## src/rtl/updi_pkg.sv

```systemverilog
// Shared UPDI constants and the block-writer state encoding.
// Used by the block writer and any other UPDI command block.
package updi_pkg;

    localparam logic [7:0] UPDI_SYNCH       = 8'h55;
    localparam logic [7:0] UPDI_ST_PTR_W    = 8'h69;
    localparam logic [7:0] UPDI_REPEAT_B    = 8'hA0;
    localparam logic [7:0] UPDI_ST_PTRINC_B = 8'h64;
    localparam logic [7:0] UPDI_ACK         = 8'h40;

    localparam logic [7:0] BLOCK_TYPE_DATA = 8'h00;
    localparam logic [7:0] BLOCK_TYPE_EOF  = 8'h01;

    typedef enum logic [2:0] {
        ST_IDLE,
        ST_PTR,
        ST_PTR_ACK,
        ST_RPT,
        ST_ST,
        ST_DATA,
        ST_DATA_ACK,
        ST_FINISH
    } updi_block_writer_state;

endpackage

```

## src/rtl/updi_block_writer_if.sv

```systemverilog
// Byte-wide link between the block writer and the UPDI UART PHY.
// TX: a byte moves on a rising clk edge where tx_valid && tx_ready; once tx_valid
// rises, tx_data is held unchanged until that transfer. RX: rx_valid is a one-cycle strobe.
interface updi_block_writer_if;

    logic [7:0] tx_data;
    logic       tx_valid;
    logic       tx_ready;
    logic [7:0] rx_data;
    logic       rx_valid;

    modport master (
        output tx_data,
        output tx_valid,
        input  tx_ready,
        input  rx_data,
        input  rx_valid
    );

    modport slave (
        input  tx_data,
        input  tx_valid,
        output tx_ready,
        output rx_data,
        output rx_valid
    );

endinterface

```

## src/rtl/updi_ack_timer.sv

```systemverilog
// Response-wait timer: counts from the cycle clear drops and flags timeout
// while the count sits at ACK_TIMEOUT-1.
module updi_ack_timer #(
    parameter int ACK_TIMEOUT = 4096
) (
    input  logic clk,
    input  logic rst,
    input  logic clear,
    input  logic tick,
    output logic timeout
);

    localparam int CW = (ACK_TIMEOUT > 1) ? $clog2(ACK_TIMEOUT) : 1;
    localparam logic [CW-1:0] LAST = CW'(ACK_TIMEOUT - 1);

    logic [CW-1:0] count;

    always_ff @(posedge clk) begin
        if (rst || clear) begin
            count <= '0;
        end else if (tick && !timeout) begin
            count <= count + CW'(1);
        end
    end

    assign timeout = (count == LAST);

endmodule

```

## src/rtl/updi_block_writer.sv

```systemverilog
// Writes one decoded program block to target memory as a UPDI
// ST_PTR / REPEAT / ST_PTR_INC sequence, checking the target ACKs.
module updi_block_writer
    import updi_pkg::*;
#(
    parameter int DATA_BLOCK_MAX_SIZE  = 64,
    parameter int DATA_BLOCK_ADDR_BITS = $clog2(DATA_BLOCK_MAX_SIZE),
    parameter int ACK_TIMEOUT          = 4096
) (
    input  logic                                 clk,
    input  logic                                 rst,
    input  logic                                 start,
    output logic                                 ready,
    output logic                                 done,
    output logic                                 error,
    input  logic [7:0]                           block_length,
    input  logic [15:0]                          block_address,
    input  logic [7:0]                           block_type,
    input  logic [DATA_BLOCK_MAX_SIZE-1:0][7:0]  block_data,
    updi_block_writer_if.master                  link,
    output updi_block_writer_state               state_dbg
);

    updi_block_writer_state state, state_n;
    logic [1:0]  step, step_n;
    logic [7:0]  idx, idx_n, idx_inc;
    logic [7:0]  len, len_n, len_m1;
    logic [15:0] addr, addr_n;
    logic        tx_valid_q, tx_valid_n;
    logic [7:0]  tx_data_q, tx_data_n;
    logic        error_n, done_n;
    logic        fire, ack_ok, timeout, timer_clear;

    assign fire        = tx_valid_q && link.tx_ready;
    assign ack_ok      = link.rx_valid && (link.rx_data == UPDI_ACK);
    assign idx_inc     = idx + 8'd1;
    assign len_m1      = (len != 8'd0) ? len - 8'd1 : 8'd0;
    assign timer_clear = !((state == ST_PTR_ACK) || (state == ST_DATA_ACK));

    updi_ack_timer #(.ACK_TIMEOUT(ACK_TIMEOUT)) u_ack_timer (
        .clk     (clk),
        .rst     (rst),
        .clear   (timer_clear),
        .tick    (1'b1),
        .timeout (timeout)
    );

    always_ff @(posedge clk) begin
        if (rst) begin
            state      <= ST_IDLE;
            step       <= 2'd0;
            idx        <= 8'd0;
            len        <= 8'd0;
            addr       <= 16'd0;
            tx_valid_q <= 1'b0;
            tx_data_q  <= 8'h00;
            error      <= 1'b0;
            done       <= 1'b0;
            ready      <= 1'b0;
        end else begin
            state      <= state_n;
            step       <= step_n;
            idx        <= idx_n;
            len        <= len_n;
            addr       <= addr_n;
            tx_valid_q <= tx_valid_n;
            tx_data_q  <= tx_data_n;
            error      <= error_n;
            done       <= done_n;
            ready      <= (state_n == ST_IDLE);
        end
    end

    always_comb begin
        state_n    = state;
        step_n     = step;
        idx_n      = idx;
        len_n      = len;
        addr_n     = addr;
        tx_valid_n = tx_valid_q;
        tx_data_n  = tx_data_q;
        error_n    = error;
        done_n     = 1'b0;
        case (state)
            ST_IDLE: begin
                if (start) begin
                    len_n   = block_length;
                    addr_n  = block_address;
                    idx_n   = 8'd0;
                    step_n  = 2'd0;
                    error_n = 1'b0;
                    if (block_type == BLOCK_TYPE_EOF) begin
                        state_n = ST_FINISH;
                    end else if (block_type != BLOCK_TYPE_DATA) begin
                        state_n = ST_FINISH;
                        error_n = 1'b1;
                    end else if (block_length == 8'd0) begin
                        state_n = ST_FINISH;
                    end else begin
                        state_n    = ST_PTR;
                        tx_valid_n = 1'b1;
                        tx_data_n  = UPDI_SYNCH;
                    end
                end
            end
            // In the multi-byte states the byte for step 0 is loaded on entry;
            // each transfer loads the byte for the following step.
            ST_PTR: begin
                if (fire) begin
                    step_n = step + 2'd1;
                    case (step)
                        2'd0:    tx_data_n = UPDI_ST_PTR_W;
                        2'd1:    tx_data_n = addr[7:0];
                        2'd2:    tx_data_n = addr[15:8];
                        default: begin
                            state_n    = ST_PTR_ACK;
                            tx_valid_n = 1'b0;
                            step_n     = 2'd0;
                        end
                    endcase
                end
            end
            ST_RPT: begin
                if (fire) begin
                    step_n = step + 2'd1;
                    case (step)
                        2'd0:    tx_data_n = UPDI_REPEAT_B;
                        2'd1:    tx_data_n = len_m1;
                        default: begin
                            state_n   = ST_ST;
                            tx_data_n = UPDI_SYNCH;
                            step_n    = 2'd0;
                        end
                    endcase
                end
            end
            ST_ST: begin
                if (fire) begin
                    step_n = step + 2'd1;
                    if (step == 2'd0) begin
                        tx_data_n = UPDI_ST_PTRINC_B;
                    end else begin
                        state_n   = ST_DATA;
                        tx_data_n = block_data[idx[DATA_BLOCK_ADDR_BITS-1:0]];
                        step_n    = 2'd0;
                    end
                end
            end
            ST_DATA: begin
                if (fire) begin
                    state_n    = ST_DATA_ACK;
                    tx_valid_n = 1'b0;
                end
            end
            ST_PTR_ACK, ST_DATA_ACK: begin
                // A response arriving on the timeout cycle still counts as a response.
                if (link.rx_valid && !ack_ok) begin
                    state_n = ST_FINISH;
                    error_n = 1'b1;
                end else if (ack_ok && state == ST_PTR_ACK) begin
                    state_n    = ST_RPT;
                    tx_valid_n = 1'b1;
                    tx_data_n  = UPDI_SYNCH;
                end else if (ack_ok) begin
                    idx_n = idx_inc;
                    if (idx_inc == len) begin
                        state_n = ST_FINISH;
                    end else begin
                        state_n    = ST_DATA;
                        tx_valid_n = 1'b1;
                        tx_data_n  = block_data[idx_inc[DATA_BLOCK_ADDR_BITS-1:0]];
                    end
                end else if (timeout) begin
                    state_n = ST_FINISH;
                    error_n = 1'b1;
                end
            end
            ST_FINISH: begin
                state_n = ST_IDLE;
                done_n  = 1'b1;
            end
            default: state_n = ST_IDLE;
        endcase
    end

    assign link.tx_valid = tx_valid_q;
    assign link.tx_data  = tx_data_q;
    assign state_dbg     = state;

endmodule

```

## src/flat_wrapper.sv

```systemverilog
// flat-port wrapper written by rule: the top's interface ports become plain ports
module updi_block_writer_flat import updi_pkg::*;
#(
    parameter int DATA_BLOCK_MAX_SIZE  = 64,
    parameter int DATA_BLOCK_ADDR_BITS = $clog2(DATA_BLOCK_MAX_SIZE),
    parameter int ACK_TIMEOUT          = 4096
)
  (clk, rst, start, ready, done, error, block_length, block_address, block_type, block_data, state_dbg, link_tx_data, link_tx_valid, link_tx_ready, link_rx_data, link_rx_valid);
  updi_block_writer_if link_i ();
  input  logic clk;
  input  logic rst;
  input  logic start;
  output logic ready;
  output logic done;
  output logic error;
  input  logic [7:0] block_length;
  input  logic [15:0] block_address;
  input  logic [7:0] block_type;
  input  logic [DATA_BLOCK_MAX_SIZE-1:0][7:0] block_data;
  output updi_block_writer_state state_dbg;
  output wire logic [$bits(link_i.tx_data)-1:0] link_tx_data;
  output wire logic [$bits(link_i.tx_valid)-1:0] link_tx_valid;
  input wire logic [$bits(link_i.tx_ready)-1:0] link_tx_ready;
  input wire logic [$bits(link_i.rx_data)-1:0] link_rx_data;
  input wire logic [$bits(link_i.rx_valid)-1:0] link_rx_valid;
  assign link_tx_data = link_i.tx_data;
  assign link_tx_valid = link_i.tx_valid;
  assign link_i.tx_ready = link_tx_ready;
  assign link_i.rx_data = link_rx_data;
  assign link_i.rx_valid = link_rx_valid;
  updi_block_writer #(.DATA_BLOCK_MAX_SIZE(DATA_BLOCK_MAX_SIZE), .DATA_BLOCK_ADDR_BITS(DATA_BLOCK_ADDR_BITS), .ACK_TIMEOUT(ACK_TIMEOUT)) u_core (.clk(clk), .rst(rst), .start(start), .ready(ready), .done(done), .error(error), .block_length(block_length), .block_address(block_address), .block_type(block_type), .block_data(block_data), .link(link_i), .state_dbg(state_dbg));
endmodule
```

## config.mk

```make
export PLATFORM = ihp-sg13g2
export DESIGN_NAME = updi_block_writer_flat
export DESIGN_NICKNAME = d
export VERILOG_FILES = /design/src/rtl/updi_pkg.sv /design/src/rtl/updi_block_writer_if.sv /design/src/rtl/updi_ack_timer.sv /design/src/rtl/updi_block_writer.sv /design/src/flat_wrapper.sv
export SDC_FILE = /design/constraint.sdc
export NUM_CORES = 1
export LEC_CHECK = 0
export ABC_CLOCK_PERIOD_IN_PS = 2400
export BUFFER_PORTS_ARGS = -buffer_cell sg13g2_buf_2
export CAP_MARGIN = 20
export CORE_MARGIN = 35
export CORE_UTILIZATION = 50
export DETAILED_ROUTE_END_ITERATION = 7
export GPL_TIMING_DRIVEN = 0
export HOLD_SLACK_MARGIN = 0.05
export PLACE_DENSITY = 0.8
export REMOVE_ABC_BUFFERS = 1
export SYNTH_ARGS = -nofsm -noshare
export SYNTH_HDL_FRONTEND = slang
export SYNTH_HIERARCHICAL = 1
export SYNTH_SLANG_ARGS = --single-unit
```

## constraint.sdc

```tcl
create_clock -name clk -period 2.4 [get_ports clk]
set_clock_uncertainty 0.05 [all_clocks]
set_input_delay 0.36 -clock clk [delete_from_list [all_inputs] [get_ports clk]]
set_output_delay 0.36 -clock clk [all_outputs]
set_load 0.005 [all_outputs]
```

## ihp-sg13g2_excerpts/config.mk

```make
# Excerpt of ihp-sg13g2/config.mk
# A value set with ?= is a default, which the design's own settings replace.
export DONT_USE_CELLS += \
sg13g2_lgcp_1 \
sg13g2_sighold \
sg13g2_slgcp_1 \
sg13g2_dfrbp_2
export CORE_MARGIN ?= 17.5
export PLACE_DENSITY ?= 0.65
export MIN_ROUTING_LAYER    ?= Metal2
export MAX_ROUTING_LAYER    ?= Metal5
```

## ihp-sg13g2_excerpts/tech.lef

```lef
# Excerpt of ihp-sg13g2/lef/sg13g2_tech.lef
LAYER Metal1
  TYPE ROUTING ;
  DIRECTION HORIZONTAL ;
  PITCH 0.42 ;
  WIDTH 0.16 ;
END Metal1
LAYER Metal2
  TYPE ROUTING ;
  DIRECTION VERTICAL ;
  PITCH 0.48 ;
  WIDTH 0.20 ;
END Metal2
LAYER Metal3
  TYPE ROUTING ;
  DIRECTION HORIZONTAL ;
  PITCH 0.42 ;
  WIDTH 0.20 ;
END Metal3
LAYER Metal4
  TYPE ROUTING ;
  DIRECTION VERTICAL ;
  PITCH 0.48 ;
  WIDTH 0.20 ;
END Metal4
LAYER Metal5
  TYPE ROUTING ;
  DIRECTION HORIZONTAL ;
  PITCH 0.42 ;
  WIDTH 0.20 ;
END Metal5
# Excerpt of ihp-sg13g2/lef/sg13g2_stdcell.lef
SITE CoreSite
  CLASS CORE ;
  SIZE 0.48 BY 3.78 ;
END CoreSite
```

## ihp-sg13g2_excerpts/setRC.tcl

```tcl
# Excerpt of ihp-sg13g2/setRC.tcl
# kohm/um and pF/um, for estimates until the routed wires are extracted.
set_layer_rc -layer Metal2 -resistance 2.53519E-03 -capacitance 1.69121E-04
set_layer_rc -layer Metal3 -resistance 1.54329E-03 -capacitance 1.82832E-04
set_layer_rc -layer Metal4 -resistance 6.31424E-04 -capacitance 1.66454E-04
set_layer_rc -layer Metal5 -resistance 6.84051E-04 -capacitance 8.57431E-05
set_wire_rc -signal -resistance 2.07259E-03 -capacitance 1.73072E-04
set_wire_rc -clock -resistance 2.48603E-03 -capacitance 1.44812E-04
```

## ihp-sg13g2_excerpts/cells.lib

```liberty
/* Excerpt of the cell library that the flow read, with its values unchanged. It holds, for a
   selection of cell families, the type with the most total area after synthesis (run 1). Some cells
   of the worst setup path after synthesis (run 1) are included. Some of that path's arcs have their
   delay table, in full. Of an arc's conditions, only those that set its delay on the path are kept.
   The other tables are samples, cut to their first index points. Everything else is left out. */
/* ihp-sg13g2/lib/sg13g2_stdcell_typ_1p20V_25C.lib */
library (sg13g2_stdcell_typ_1p20V_25C) {
  delay_model : table_lookup;
  capacitive_load_unit (1,pf);
  leakage_power_unit : "1pW";
  time_unit : "1ns";
  voltage_unit : "1V";
  nom_temperature : 25;
  nom_voltage : 1.2;
  operating_conditions (sg13g2_stdcell_typ_1p20V_25C) {
    process : 1;
    temperature : 25;
    voltage : 1.2;
  }
  power_lut_template (POWER_7x7ds1) {
    variable_1 : input_transition_time;
    variable_2 : total_output_net_capacitance;
  }
  lu_table_template (TIMING_DELAY_7x7ds1) {
    variable_1 : input_net_transition;
    variable_2 : total_output_net_capacitance;
  }
  power_lut_template (passive_POWER_7x1ds1) {
    variable_1 : input_transition_time;
  }
  cell (sg13g2_a221oi_1) {
    area : 14.5152;
    pin (Y) {
      direction : "output";
      function : "!((A1*A2)+(B1*B2)+C1)";
      max_capacitance : 0.3;
      timing () {
        related_pin : "B1";
        timing_sense : negative_unate;
        timing_type : combinational;
        when : "(A1 * !A2 * B2 * !C1)";
        cell_fall (TIMING_DELAY_7x7ds1) {
          index_1 ("0.0186, 0.0966, 0.174, 0.3294, 0.6408, 1.263, 2.5074");
          index_2 ("0.001, 0.0234, 0.039, 0.0648, 0.108, 0.18, 0.3");
          values ( \
            "0.0456987, 0.140543, 0.204977, 0.311165, 0.488858, 0.783945, 1.27583", \
            "0.0772352, 0.182867, 0.247744, 0.354006, 0.531577, 0.826971, 1.31864", \
            "0.0973099, 0.22022, 0.288454, 0.39594, 0.573366, 0.868583, 1.36089", \
            "0.125271, 0.279726, 0.35872, 0.474954, 0.656384, 0.951571, 1.4426", \
            "0.164035, 0.369101, 0.468489, 0.607673, 0.810948, 1.11896, 1.61198", \
            "0.214233, 0.495308, 0.626451, 0.807252, 1.05676, 1.41303, 1.94152", \
            "0.276867, 0.662791, 0.844992, 1.08689, 1.41815, 1.86809, 2.49803" \
          );
        }
      }
    }
    pin (A1) {
      direction : "input";
      capacitance : 0.00296655;
    }
    pin (A2) {
      direction : "input";
      capacitance : 0.00300247;
    }
    pin (B1) {
      direction : "input";
      capacitance : 0.00292453;
    }
    pin (B2) {
      direction : "input";
      capacitance : 0.00302059;
    }
    pin (C1) {
      direction : "input";
      capacitance : 0.0028559;
    }
  }
  cell (sg13g2_a22oi_1) {
    area : 10.8486;
    cell_leakage_power : 138.865;
    pin (Y) {
      direction : "output";
      function : "!((A1*A2)+(B1*B2))";
      max_capacitance : 0.3;
    }
    pin (A1) {
      direction : "input";
      capacitance : 0.00310361;
    }
    pin (A2) {
      direction : "input";
      capacitance : 0.00309569;
    }
    pin (B1) {
      direction : "input";
      capacitance : 0.00303787;
    }
    pin (B2) {
      direction : "input";
      capacitance : 0.00301539;
    }
  }
  cell (sg13g2_buf_16) {
    area : 45.36;
    pin (X) {
      direction : "output";
      function : "A";
      max_capacitance : 4.8;
      timing () {
        related_pin : "A";
        timing_sense : positive_unate;
        timing_type : combinational;
        cell_rise (TIMING_DELAY_7x7ds1) {
          index_1 ("0.0186, 0.0966, 0.174, 0.3294, 0.6408, 1.263, 2.5074");
          index_2 ("0.001, 0.3744, 0.624, 1.0368, 1.728, 2.88, 4.8");
          values ( \
            "0.0559696, 0.129942, 0.174003, 0.246122, 0.366899, 0.567565, 0.901839", \
            "0.09361, 0.168776, 0.212744, 0.284899, 0.405533, 0.606663, 0.940961", \
            "0.118026, 0.195208, 0.238981, 0.311206, 0.431669, 0.632459, 0.966917", \
            "0.153532, 0.234971, 0.278392, 0.350112, 0.470125, 0.670778, 1.00496", \
            "0.20233, 0.294003, 0.336776, 0.408536, 0.527923, 0.72739, 1.06152", \
            "0.267844, 0.375442, 0.419163, 0.490642, 0.60992, 0.808407, 1.14129", \
            "0.357741, 0.487835, 0.534002, 0.609052, 0.728364, 0.926306, 1.25873" \
          );
        }
      }
    }
    pin (A) {
      direction : "input";
      capacitance : 0.0170499;
    }
  }
  cell (sg13g2_dfrbpq_1) {
    area : 48.9888;
    cell_leakage_power : 510.516;
    pin (Q) {
      direction : "output";
      function : "IQ";
      max_capacitance : 0.3;
    }
    pin (CLK) {
      direction : "input";
      capacitance : 0.00276968;
      internal_power () {
        rise_power (passive_POWER_7x1ds1) {
          index_1 ("0.0186, 0.0966");
          values ( \
            "0.0110468, 0.0106605" \
          );
        }
      }
    }
    pin (D) {
      direction : "input";
      capacitance : 0.00141962;
    }
    pin (RESET_B) {
      direction : "input";
      capacitance : 0.00508666;
    }
    ff (IQ,IQN) {
      clear : "RESET_B'";
      clocked_on : "CLK";
      next_state : "D";
    }
  }
  cell (sg13g2_mux4_1) {
    area : 38.1024;
    cell_leakage_power : 464.975;
    pin (X) {
      direction : "output";
      function : "(A0*(!S0*!S1))+(A1*(S0*!S1))+(A2*(!S0*S1))+(A3*(S0*S1))";
      max_capacitance : 0.3;
      timing () {
        related_pin : "A2";
        timing_sense : positive_unate;
        timing_type : combinational;
        cell_fall (TIMING_DELAY_7x7ds1) {
          index_1 ("0.0186, 0.0966, 0.174, 0.3294, 0.6408, 1.263, 2.5074");
          index_2 ("0.001, 0.0234, 0.039, 0.0648, 0.108, 0.18, 0.3");
          values ( \
            "0.169884, 0.250933, 0.290518, 0.351305, 0.448405, 0.608069, 0.873406", \
            "0.201829, 0.282889, 0.322916, 0.383259, 0.48058, 0.640507, 0.905618", \
            "0.227137, 0.308401, 0.348543, 0.40936, 0.506572, 0.666273, 0.931593", \
            "0.26871, 0.352597, 0.393311, 0.454309, 0.551826, 0.71173, 0.977068", \
            "0.330393, 0.419352, 0.461079, 0.523465, 0.621845, 0.782009, 1.04729", \
            "0.414134, 0.513587, 0.557748, 0.622727, 0.72157, 0.882173, 1.14754", \
            "0.521825, 0.639629, 0.688975, 0.756961, 0.860346, 1.02188, 1.28795" \
          );
        }
      }
      internal_power () {
        related_pin : "S1";
        rise_power (POWER_7x7ds1) {
          index_1 ("0.0186, 0.0966, 0.174");
          index_2 ("0.001, 0.0234");
          values ( \
            "0.00743647, 0.00773567", \
            "0.00772987, 0.00809227", \
            "0.00800182, 0.00827592" \
          );
        }
      }
    }
    pin (A0) {
      direction : "input";
      capacitance : 0.0027824;
    }
    pin (A1) {
      direction : "input";
      capacitance : 0.00275974;
    }
    pin (A2) {
      direction : "input";
      capacitance : 0.00278105;
    }
    pin (A3) {
      direction : "input";
      capacitance : 0.00284281;
    }
    pin (S0) {
      direction : "input";
      capacitance : 0.00824878;
    }
    pin (S1) {
      direction : "input";
      capacitance : 0.00501805;
    }
  }
  cell (sg13g2_nand2_1) {
    area : 7.2576;
    cell_leakage_power : 81.2456;
    pin (Y) {
      direction : "output";
      function : "!(A*B)";
      max_capacitance : 0.3;
    }
    pin (A) {
      direction : "input";
      capacitance : 0.00288593;
    }
    pin (B) {
      direction : "input";
      capacitance : 0.00297812;
    }
  }
  cell (sg13g2_o21ai_1) {
    area : 9.072;
    cell_leakage_power : 126.64;
    pin (Y) {
      direction : "output";
      function : "!((A1+A2)*B1)";
      max_capacitance : 0.3;
    }
    pin (A1) {
      direction : "input";
      capacitance : 0.00337155;
    }
    pin (A2) {
      direction : "input";
      capacitance : 0.0033406;
    }
    pin (B1) {
      direction : "input";
      capacitance : 0.00320963;
    }
  }
}
```

* Use of the excerpt's cells after synthesis (run 1) *
cells by type
  cell                           count  area (um^2)
  mux4_1                         136    5181.9
  dfrbpq_1                       61     2988.3
  o21ai_1                        110    997.9
  nand2_1                        137    994.3
  a22oi_1                        86     933.0
  a221oi_1                       52     754.8
  buf_16                         2      90.7
  types not in the excerpt (32)  899    10184.2
  all cells                      1483   22125.2

* Cell delays on the worst setup path before layout (run 1) *
OpenSTA, ideal clock, no wires.

launch
  kind = flip-flop to flip-flop
  clock arrival at the launching flip-flop = 0.0000 ns

arcs
  cell      arc     edges       slew at the input (ns)  output load (pF)  arc delay (ns)
  dfrbpq_1  CLK->Q  rise->rise  0.0000                  0.0199            0.2022
  buf_16    A->X    rise->rise  0.0896                  0.0298            0.0960
  buf_4     A->X    rise->rise  0.0247                  0.0649            0.1264
  buf_2     A->X    rise->rise  0.0799                  0.0507            0.1619
  buf_2     A->X    rise->rise  0.1122                  0.0680            0.1996
  mux4_1    S0->X   rise->fall  0.1473                  0.0027            0.2572
  mux4_1    A2->X   fall->fall  0.0389                  0.0029            0.1852
  a221oi_1  B1->Y   fall->rise  0.0399                  0.0023            0.1144
  nor2b_1   B_N->Y  rise->rise  0.0998                  0.0029            0.1176
  a221oi_1  B1->Y   rise->fall  0.0468                  0.0014            0.0590

end of the path
  arrival time = 1.5194 ns
  required time = 2.2188 ns
  setup slack = 0.6994 ns

==> impl_metrics.csv, run 1 <==
group,metric,value,unit
global_route,antenna_found_initial,0,
finish,nets,2750,
die,ios,572,
die,tap_cells,0,
finish,area_delta_synth_final,29.8,%
worst_setup_path,worstPathCellList,"buf_2 > inv_1 > buf_1 > buf_1 > buf_1 > mux2_1 > a22oi_1 > nand3b_1 > a22oi_1 > o21ai_1 > nor4_1 > nor3_1",
pwr,ir_drop,11.8,mV
timing,worst_pin_slew,723,ps
run,cap_violations,0,
outcome,status,"finished, violations left",
cts,clock_latency,300,ps
worst_setup_path,path_common_cell,"buf_1",
detailed_routing,antenna_left,0,
cts,htreeDepth,4,
pwr,netSwitchingFraction,28.0,%
timing,fin_crit_sh,96.7,%
global_route,grt_util_metal3,25.5,%
cts,cts.path.max_buffers,2,
synth,yosys_warnings,5,
timing,fmax,431,MHz
detailed_routing,vias,16000,
global_route,top_usage_layer,"Metal2",
cts,cts_sinks,61,
global_route,grt_start_max_net_pins,17,
global_route,grt_pass1_wl,133000,um
finish,layout_commonest_cell,"buf_2",
cts,clk_pin_slew_worst_paths,30,ps
cts,cts_tree,"built",
worst_setup_path,critPathCaptureType,"flip-flop",
pwr,power.total,4.62,mW
finish,diodes,0,
worst_setup_path,cp_data_arrival_time,2450,ps
worst_setup_path,r2r_setup_slack,80,ps
pwr,pwr_density_cell,161,mW/mm2
cts,clockRootBuffer,"buf_8",
global_route,metal2_usage,36.8,%
synth,ys_seq_area_share,13.5,%
worst_setup_path,critPathTopFamily,"buffers and inverters",
synth,ys_ff_latch,61,
global_route,grt_util_all_layers,15.6,%
detailed_routing,wl,98000,um
worst_setup_path,path_max_fanout,8,
placement,place.port_buffers,571,
cts,cts_buffers,17,
worst_setup_path,cp_slowest_stage_delay,250,ps
pwr,p_sw,1.29,mW
finish,final_layout_size_suffix_gt1_share,30.8,%
worst_hold_path,hold_path_class,"primary input to flip-flop",
worst_setup_path,r2r-end,"u_core/link.tx_data[7]$_SDFFE_PP0P_",
global_route,grt_overflow,0,
worst_hold_path,hold_depth,3,
worst_setup_path,cp.buffers_inverters,5,
finish,mostFrequentLayoutCells,"buf_2 (610), mux2_1 (184), buf_1 (171)",
synth,netlist_area,0.0221,mm2
die,row_count,54,
timing,grt_setup_unrepaired,"yes",
global_route,grt_pass1_vias,15500,
worst_hold_path,min_to,"u_core/addr[2]$_SDFFE_PP0P_",
timing,hold_viol_final,0,
pwr,power.share.clock,30.1,%
placement,hpwl,85600,um
die,core,0.0429,mm2
worst_setup_path,critPathLaunchType,"flip-flop",
worst_hold_path,hp-start,"block_address[2]",
worst_setup_path,crit_required,2530,ps
timing,slew_viol_final,0,
pwr,seq_power_share,35.4,%
timing,layout_min_cycle_time,2320,ps
worst_setup_path,rr_worst_depth,12,
outcome,violations,"max-fanout violations",
synth,synthCells,1483,
timing,slew_headroom,71.2,%
global_route,use_metal4,1.40,%
timing,setup_viol,0,
finish,final_area,0.0287,mm2
detailed_routing,drc,0,
worst_setup_path,critPathKind,"flip-flop to flip-flop",
die,die_area,0.0786,mm2
finish,post-route-util,66.9,%
detailed_routing,wl_per_cell,44.7,um
worst_setup_path,rr_startpoint,"u_core/idx[0]$_SDFFE_PP0P_",
pwr,p_int,3.33,mW
worst_setup_path,cpMaxStageDelayCell,"dfrbpq_2",
placement,place.gp.congestion,0.651,
placement,post_dp_cell_area,0.0276,mm2
timing,drv_fanout,1,
pwr,leakage,1060,nW
synth,yosysUniqueCellTypes,39,
synth,avgSynthCellArea,14.9,um2
detailed_routing,drtIter0Drc,1684,
die,die_y,280,um
die,die_w,280,um
pwr,power_frac_comb,34.5,%
detailed_routing,firstDrtPassIters,5,
detailed_routing,routed_via_density,7.30,
die,start_util,51.6,%
area by class of cell:
type	instances	area, um2
inverter	35	194
multi-input combinational	1211	17200
tie	68	494
sequential	61	2990
fill	2223	14200
clock inverter	3	16.3
clock buffer	17	749
timing repair buffer	799	7050
kinds of logic (layout without fill, tap and decap cells):
family                 after synthesis  in the layout  share of synthesized area (%)
AND/OR/NAND/NOR                    495            495                           19.9
AO/OA/AOI/OAI                      377            377                           17.9
multiplexers                       320            320                           38.5
buffers and inverters              209            854                           8.91
flip-flops                          61             61                           13.5
XOR/XNOR                            19             19                           1.25
other                                2             68                         0.0656
metrics by stage:
step                setup TNS [ps]  hold WS [ps]  std cells  worst slack (ps)
floorplan                   -91100           221       1375             -5710
global placement           -137020           238       1946             -8780
detailed placement           -5050           244       2163              -753
CTS                          -53.5           161       2193             -35.2
global route                 -14.2           150       2194             -14.2
finish                           0           180       2194              80.3
worst register-to-register path: stages, from the launching register on:
cell and delay (ps):
dfrbpq_2 250, buf_2 150, inv_1 130, buf_1 210
buf_1 240, buf_1 250, mux2_1 220, a22oi_1 100
nand3b_1 130, a22oi_1 120, o21ai_1 80, nor4_1 200
nor3_1 80
cells in the mapped netlist, drive strengths merged:
| cell type | count | area [um2] |
|---|---|---|
| nand4 | 18 | 196 |
| or3 | 9 | 114 |
| mux2 | 184 | 3340 |
| and4 | 3 | 43.5 |
| and2 | 28 | 254 |
| nand3 | 46 | 417 |
| tiehi | 2 | 14.5 |
| a21oi | 104 | 954 |
| nand3b | 14 | 178 |
| nor3 | 44 | 428 |
| xor2 | 4 | 58.1 |
| nor2 | 82 | 606 |
| a221oi | 52 | 755 |
| and3 | 4 | 50.8 |
| nor2b | 26 | 236 |
| xnor2 | 15 | 218 |
| mux4 | 136 | 5180 |
| o21ai | 110 | 998 |
| a21o | 25 | 318 |
| nand2b | 40 | 363 |
| or4 | 4 | 59.9 |
| buf | 174 | 1780 |
| dfrbpq | 61 | 2990 |
| inv | 35 | 194 |
| a22oi | 86 | 933 |
| nor4 | 27 | 337 |
| nand2 | 138 | 1010 |
| or2 | 12 | 109 |
registers in the layout, summed over array words and instances (netlist names):
name / cells
u_core/state_dbg: 3
u_core/addr: 16
u_core/error: 1
u_core/link.tx_valid: 1
u_core/ready: 1
u_core/len: 8
u_core/u_ack_timer/count: 12
u_core/link.tx_data: 8
u_core/step: 2
u_core/idx: 8
u_core/done: 1
metal layers:
| metal | part of all wire [%] | routed length [um] | vias up |
|---|---|---|---|
| Metal1 | - | - | 7205 |
| Metal2 | 45 | 44100 | 7632 |
| Metal3 | 46 | 45000 | 1142 |
| Metal4 | 8.6 | 8460 | 47 |
| Metal5 | 0.42 | 407 | - |
what timing repair did:
item | CTS | global route
endpoints found under the setup margin | 12 | 8
setup buffers | 11 | 2
pin swaps | 8 | 6
gates resized for setup | 40 | 44
hold buffers | 0 | 0
worst max-delay path by stage:
| stage | depth (start not counted) | end | slack, ps | startpoint |
|---|---|---|---|---|
| 2_1_floorplan | 8 | u_core/link.tx_data[0]$_SDFFE_PP0P_ | -5710 | u_core/idx[1]$_SDFFE_PP0P_ |
| 3_3_place_gp | 8 | u_core/link.tx_data[1]$_SDFFE_PP0P_ | -8780 | u_core/idx[1]$_SDFFE_PP0P_ |
| 3_5_place_dp | 12 | u_core/link.tx_data[2]$_SDFFE_PP0P_ | -750 | u_core/idx[0]$_SDFFE_PP0P_ |
| 4_1_cts | 15 | u_core/link.tx_data[2]$_SDFFE_PP0P_ | -40 | u_core/idx[2]$_SDFFE_PP0P_ |
| 5_1_grt | 14 | u_core/link.tx_data[2]$_SDFFE_PP0P_ | -10 | u_core/idx[2]$_SDFFE_PP0P_ |
| 6_report | 12 | u_core/link.tx_data[7]$_SDFFE_PP0P_ | 80 | u_core/idx[0]$_SDFFE_PP0P_ |
power by group through the flow:
stage	clock network [mW]	logic [mW]	registers, mW
after global placement	0	1.40	1.68
after detailed placement	0	1.52	1.65
after CTS	1.40	1.54	1.63
after global routing	1.45	1.72	1.65
final	1.39	1.59	1.64
after floorplan	0	0.736	1.66
Power figures use the tool's default switching activity.
==> run 2, diff against run 1 <==
- RECOVER_POWER: unset -> 100
==> run 2 against run 1 <==
  * The flow still finishes with violations (max-fanout violations)
  * Largest power group unchanged
  * Highest routed layer unchanged
  * Global-route usage unchanged
  * Total power shrank 0.45%
  * Fmax fell by 1.8%
  * Critical path type unchanged
==> impl_metrics.csv, run 2 (same netlist as run 1, synthesis figures left out) <==
group,metric,value,unit
outcome,status,"finished, violations left",
outcome,violations,"max-fanout violations",
pwr,leakage,1070,nW
worst_hold_path,hold_depth,3,
worst_setup_path,cp-startpoint,"u_core/idx[0]$_SDFFE_PP0P_",
die,core,0.0429,mm2
global_route,grt_pass1_wl,133000,um
finish,largest_reg_flops,16,
worst_hold_path,hp-start,"block_address[2]",
die,die_w,280,um
finish,final_layout_size_suffix_gt1_share,30.0,%
detailed_routing,drc,0,
die,die_area,0.0786,mm2
worst_setup_path,critPathTopFamily,"buffers and inverters",
timing,fin_crit_sh,98.4,%
finish,regMostFlops,"u_core/addr",
finish,reg_top3,"u_core/addr (16), u_core/u_ack_timer/count (12)",
timing,tns,0,ps
cts,clockRootBuffer,"buf_8",
timing,worst_pin_slew,620,ps
cts,cts_tree,"built",
worst_setup_path,path_common_cell,"buf_4",
placement,place.gp.congestion,0.651,
die,ios,572,
worst_setup_path,r2r_setup_slack,40,ps
worst_setup_path,crit_required,2510,ps
timing,setup_viol,0,
detailed_routing,antenna_left,0,
cts,clk_pin_slew_worst_paths,30,ps
timing,layout_min_cycle_time,2360,ps
global_route,grt_start_max_net_pins,17,
cts,cts_buffers,17,
pwr,power.total,4.60,mW
worst_hold_path,hold_path_class,"primary input to flip-flop",
cts,cts_hold_buf,0,
cts,cts.path.max_buffers,2,
finish,diodes,0,
timing,slew_viol_final,0,
detailed_routing,firstDrtPassIters,5,
worst_setup_path,critPathCaptureType,"flip-flop",
timing,drv_fanout,1,
detailed_routing,routed_via_density,7.30,
die,row_count,54,
worst_setup_path,rr_startpoint,"u_core/idx[0]$_SDFFE_PP0P_",
worst_setup_path,cpMaxStageDelayCell,"a221oi_1",
finish,stdcell_count,2194,
cts,clock_latency,300,ps
placement,pre_cts_slack,-753,ps
worst_setup_path,critPathKind,"flip-flop to flip-flop",
finish,nets,2750,
worst_setup_path,critPathLaunchType,"flip-flop",
placement,hpwl,85600,um
global_route,antenna_found_initial,0,
run,cap_violations,0,
detailed_routing,vias,16000,
global_route,grt_pass1_vias,15500,
worst_hold_path,min_to,"u_core/addr[2]$_SDFFE_PP0P_",
timing,slew_headroom,75.3,%
timing,fin_ws,37.4,ps
cts,cts_sinks,61,
global_route,grt_overflow,0,
die,tap_cells,0,
worst_setup_path,cp_slowest_stage_delay,420,ps
finish,layout_commonest_cell,"buf_2",
worst_setup_path,path_max_fanout,8,
timing,grt_setup_unrepaired,"yes",
detailed_routing,drtIter0Drc,1610,
pwr,ir_drop,11.7,mV
finish,mostFrequentLayoutCells,"buf_2 (595), buf_1 (186), mux2_1 (184)",
die,die_y,280,um
die,start_util,51.6,%
global_route,grt_util_all_layers,15.6,%
worst_setup_path,cp_data_arrival_time,2470,ps
worst_setup_path,rr_worst_depth,11,
worst_setup_path,cp.buffers_inverters,5,
worst_setup_path,worstPathCellList,"buf_2 > buf_4 > buf_4 > and3_1 > buf_4 > xnor2_1 > buf_8 > o21ai_1 > a221oi_1 > nor4_2 > a221oi_1",
detailed_routing,wl_per_cell,44.6,um
finish,area_delta_synth_final,29.6,%
timing,hold_viol_final,0,
placement,place.port_buffers,571,
timing,fmax,423,MHz
pwr,pwr_density_cell,160,mW/mm2
worst_setup_path,r2r-end,"u_core/link.tx_data[2]$_SDFFE_PP0P_",
placement,dp.cells,2163,
cts,htreeDepth,4,
detailed_routing,wl,97900,um
run 2: cell types whose count changed in the layout (fill, tap and decap cells not counted):
| cell | change |
|---|---|
| buf_2 | -15 |
| nor4_1 | +1 |
| nor3_1 | +1 |
| nor4_2 | -1 |
| buf_1 | +15 |
| nor3_2 | -1 |
run 2: report_power, final:
group / internal, mW / switching, mW
clock network: 1.00 / 0.387
registers: 1.58 / 0.0579
logic: 0.733 / 0.844
run 2: final cells by class:
type | instances | area [um2]
Multi-Input combinational cell | 1211 | 17200
Fill cell | 2230 | 14200
Timing Repair Buffer | 799 | 7030
Sequential cell | 61 | 2990
Clock buffer | 17 | 749
Tie cell | 68 | 494
Inverter | 35 | 194
Clock inverter | 3 | 16.3
run 2: worst max path at each step:
stage | slack [ps] | cells past startpoint | endpoint
finish | 40 | 11 | u_core/link.tx_data[2]$_SDFFE_PP0P_
floorplan | -5710 | 8 | u_core/link.tx_data[0]$_SDFFE_PP0P_
global placement | -8780 | 8 | u_core/link.tx_data[1]$_SDFFE_PP0P_
CTS | -40 | 15 | u_core/link.tx_data[2]$_SDFFE_PP0P_
detailed placement | -750 | 12 | u_core/link.tx_data[2]$_SDFFE_PP0P_
global route | -10 | 14 | u_core/link.tx_data[2]$_SDFFE_PP0P_
run 2: what timing repair did:
item                       4_1_cts  5_1_grt
pin swaps                        8        6
setup endpoints to repair       12        8
gates resized for setup         40       44
setup buffers                   11        2
hold endpoints to repair         0        0
run 2: routing by layer:
metal / up-vias / wire length (um) / GRT usage (%)
Metal5: - / 140 / 0.0265
Metal1: 7210 / - / -
Metal3: 1137 / 45200 / 25.5
Metal4: 30 / 8920 / 1.40
Metal2: 7634 / 43600 / 36.8
run 2: metrics by stage:
step	util [%]	cell area [um2]	hold slack [ps]
floorplan	-	20800	221
detailed placement	64.3	27600	244
global placement	60.6	26000	238
finish	66.8	28700	182
CTS	66.5	28500	161
global route	66.8	28700	150
run 2: worst reg2reg max path, delay by kind of cell, from the launching register on:
kind / cells / stage delay (ps)
buffers and inverters: 5 / 760
xor gates and xnor gates: 1 / 160
AOI/OAI and AO/OA: 3 / 680
and+or+nand+nor: 2 / 310
DFF: 1 / 270
==> run 3, diff against run 2 <==
- GPL_TIMING_DRIVEN: 0 -> unset
- RECOVER_POWER: 100 -> 50
==> run 3 against run 2 <==
  * The run still ends with max-fanout violations unresolved
  * Worst hold slack is essentially flat
  * Register-to-register slack improved by 170 ps
  * Global-route usage is 0.41 points lower
  * Non-clock buffer count rose by 5
  * Total power is 0.34% lower
  * Critical path depth is 1 lower
  * Sequential share of layout area is essentially flat
  * Combinational power decreased by 3%
  * Setup slack improved by 170 ps
  * Fmax up 7.6%
  * Cell count is 0.23% higher
  * Cell area decreased by 0.23%
  * Critical endpoint is now u_core/link.tx_data[6]$_SDFFE_PP0P_
==> impl_metrics.csv, run 3 (same netlist as run 1, synthesis figures left out) <==
group,metric,value,unit
worst_setup_path,cp.buffers_inverters,3,
placement,pre_cts_slack,252,ps
cts,cts_setup_buffers,0,
die,die_w,280,um
global_route,grt_pass1_wl,130000,um
outcome,status,"finished, violations left",
cts,clock_latency,300,ps
placement,hpwl,84800,um
pwr,power.share.clock,30.4,%
global_route,grt_start_max_net_pins,17,
finish,regMostFlops,"u_core/addr",
finish,reg_top3,"u_core/addr (16), u_core/u_ack_timer/count (12)",
timing,slew_viol_final,0,
cts,clockRootBuffer,"buf_8",
die,die_area,0.0786,mm2
cts,clk_pin_slew_worst_paths,30,ps
placement,place.port_buffers,571,
worst_setup_path,critPathTopFamily,"simple AND/OR/NAND/NOR gates",
detailed_routing,wl_metal2,42600,um
pwr,p_int,3.29,mW
pwr,p_sw,1.29,mW
pwr,ir_drop,26.5,mV
placement,place.gp.congestion,0.649,
die,start_util,51.6,%
global_route,grt_util_all_layers,15.2,%
pwr,netSwitchingFraction,28.2,%
worst_setup_path,critPathKind,"flip-flop to flip-flop",
timing,fin_crit_sh,91.5,%
run,cap_violations,0,
die,row_count,54,
finish,mostFrequentLayoutCells,"buf_2 (585), buf_1 (209), mux2_1 (184)",
detailed_routing,wl_metal4,8540,um
pwr,seq_power_share,36.2,%
detailed_routing,wl_per_cell,43.4,um
finish,fillCellCount,2187,
detailed_routing,routed_via_density,7.27,
timing,grt_setup_unrepaired,"no",
worst_setup_path,cp_data_arrival_time,2310,ps
pwr,power_frac_comb,33.5,%
cts,cts_tree,"built",
worst_setup_path,rr_startpoint,"u_core/idx[2]$_SDFFE_PP0P_",
finish,layout_commonest_cell,"buf_2",
worst_setup_path,r2r-end,"u_core/link.tx_data[6]$_SDFFE_PP0P_",
outcome,violations,"max-fanout violations",
timing,worst_pin_slew,563,ps
worst_setup_path,critPathCaptureType,"flip-flop",
timing,fmax,456,MHz
worst_hold_path,hold_path_class,"primary input to flip-flop",
cts,cts_buffers,17,
timing,drv_fanout,1,
cts,cts_sinks,61,
finish,largest_reg_flops,16,
worst_hold_path,hp-start,"block_address[2]",
die,ios,572,
detailed_routing,vias,16000,
worst_setup_path,crit_required,2510,ps
global_route,antenna_found_initial,0,
finish,final_layout_size_suffix_gt1_share,28.6,%
finish,diodes,0,
detailed_routing,antenna_left,0,
worst_setup_path,cp_slowest_stage_delay,430,ps
pwr,leakage,1080,nW
detailed_routing,wl_metal3,43800,um
timing,fin_ws,205,ps
timing,setup_viol,0,
worst_setup_path,critPathLaunchType,"flip-flop",
worst_hold_path,min_to,"u_core/addr[2]$_SDFFE_PP0P_",
placement,post_dp_cell_area,0.0279,mm2
cts,htreeDepth,4,
die,die_y,280,um
cts,cts.path.max_buffers,2,
global_route,grt_pass1_vias,15500,
worst_setup_path,rr_worst_depth,10,
timing,slew_headroom,77.5,%
worst_setup_path,worstPathCellList,"buf_2 > buf_2 > buf_1 > nor2b_1 > a221oi_1 > a21o_1 > nor3_1 > a21oi_1 > nor4_1 > nor3_1",
detailed_routing,wl,95300,um
detailed_routing,firstDrtPassIters,5,
die,core,0.0429,mm2
worst_setup_path,cpMaxStageDelayCell,"nor2b_1",
pwr,pwr_density_cell,160,mW/mm2
global_route,grt_overflow,0,
timing,hold_viol_final,0,
finish,area_delta_synth_final,29.3,%
finish,nets,2755,
die,tap_cells,0,
detailed_routing,drc,0,
worst_setup_path,path_max_fanout,8,
worst_hold_path,hold_depth,3,
timing,layout_min_cycle_time,2200,ps
worst_setup_path,r2r_setup_slack,200,ps
detailed_routing,drtIter0Drc,1586,
finish,final_area,0.0286,mm2
[run 3: changes by cell type in the layout (fill, tap and decap cells not counted), moves of 3 or more]
cell / previous run / this run
nor2_2: 6 / 3
nor4_1: 21 / 24
buf_4: 16 / 4
buf_2: 595 / 585
nor4_2: 6 / 3
buf_8: 3 / 7
buf_1: 186 / 209
nor2_1: 76 / 79
[run 3: metal layers]
metal / track usage [%] / part of all wire, % / vias to the layer above
Metal1: - / - / 7212
Metal2: 35.3 / 45 / 7574
Metal3: 25.1 / 46 / 1157
Metal4: 1.63 / 9.0 / 50
Metal5: 0 / 0.42 / -
[run 3: worst register-to-register path, delay by kind of cell, from the launching register on]
kind	cells	stage delay, ps
DFF	1	250
AOI/OAI and AO/OA	3	440
buffers and inverters	3	530
and+or+nand+nor	4	800
[run 3: worst max-delay path by stage]
stage | start | endpoint | slack (ps) | depth (start not counted)
after floorplan | u_core/idx[1]$_SDFFE_PP0P_ | u_core/link.tx_data[0]$_SDFFE_PP0P_ | -5710 | 8
after global placement | u_core/idx[1]$_SDFFE_PP0P_ | u_core/link.tx_data[0]$_SDFFE_PP0P_ | 290 | 12
after detailed placement | u_core/idx[1]$_SDFFE_PP0P_ | u_core/link.tx_data[0]$_SDFFE_PP0P_ | 250 | 12
after CTS | u_core/idx[1]$_SDFFE_PP0P_ | u_core/link.tx_data[2]$_SDFFE_PP0P_ | 240 | 12
after global routing | u_core/idx[1]$_SDFFE_PP0P_ | u_core/link.tx_data[2]$_SDFFE_PP0P_ | 40 | 12
final | u_core/idx[2]$_SDFFE_PP0P_ | u_core/link.tx_data[6]$_SDFFE_PP0P_ | 200 | 10
[run 3: per-stage QoR]
step / utilization, % / hold slack, ps / total power [mW] / std cells / TNS, ps
after floorplan: - / 221 / 2.40 / 1375 / -91100
after global placement: 65.0 / 238 / 3.13 / 2179 / 0
after detailed placement: 65.0 / 240 / 3.17 / 2179 / 0
after CTS: 66.8 / 168 / 4.57 / 2199 / 0
after global routing: 66.7 / 137 / 4.77 / 2199 / 0
final: 66.7 / 182 / 4.58 / 2199 / 0
[run 3: repair_timing]
item	4_1_cts	5_1_grt
endpoints found under the setup margin	0	1
hold buffers	0	0
resized for setup	0	1
[run 3: power by group through the flow]
| stage | Sequential, mW | Clock, mW | Combinational [mW] |
|---|---|---|---|
| 3_5_place_dp | 1.67 | 0 | 1.51 |
| 2_1_floorplan | 1.66 | 0 | 0.736 |
| 6_report | 1.66 | 1.39 | 1.53 |
| 3_3_place_gp | 1.66 | 0 | 1.47 |
| 5_1_grt | 1.67 | 1.46 | 1.65 |
| 4_1_cts | 1.66 | 1.40 | 1.52 |
[run 3: cell type report]
type                       count  area [um2]  area share [%]
inverter                      35         194           0.679
tie                           68         494            1.73
sequential                    61        2990            10.4
timing repair buffer         804        7020            24.5
clock inverter                 3        16.3          0.0571
multi-input combinational   1211       17100            59.9
clock buffer                  17         749            2.62
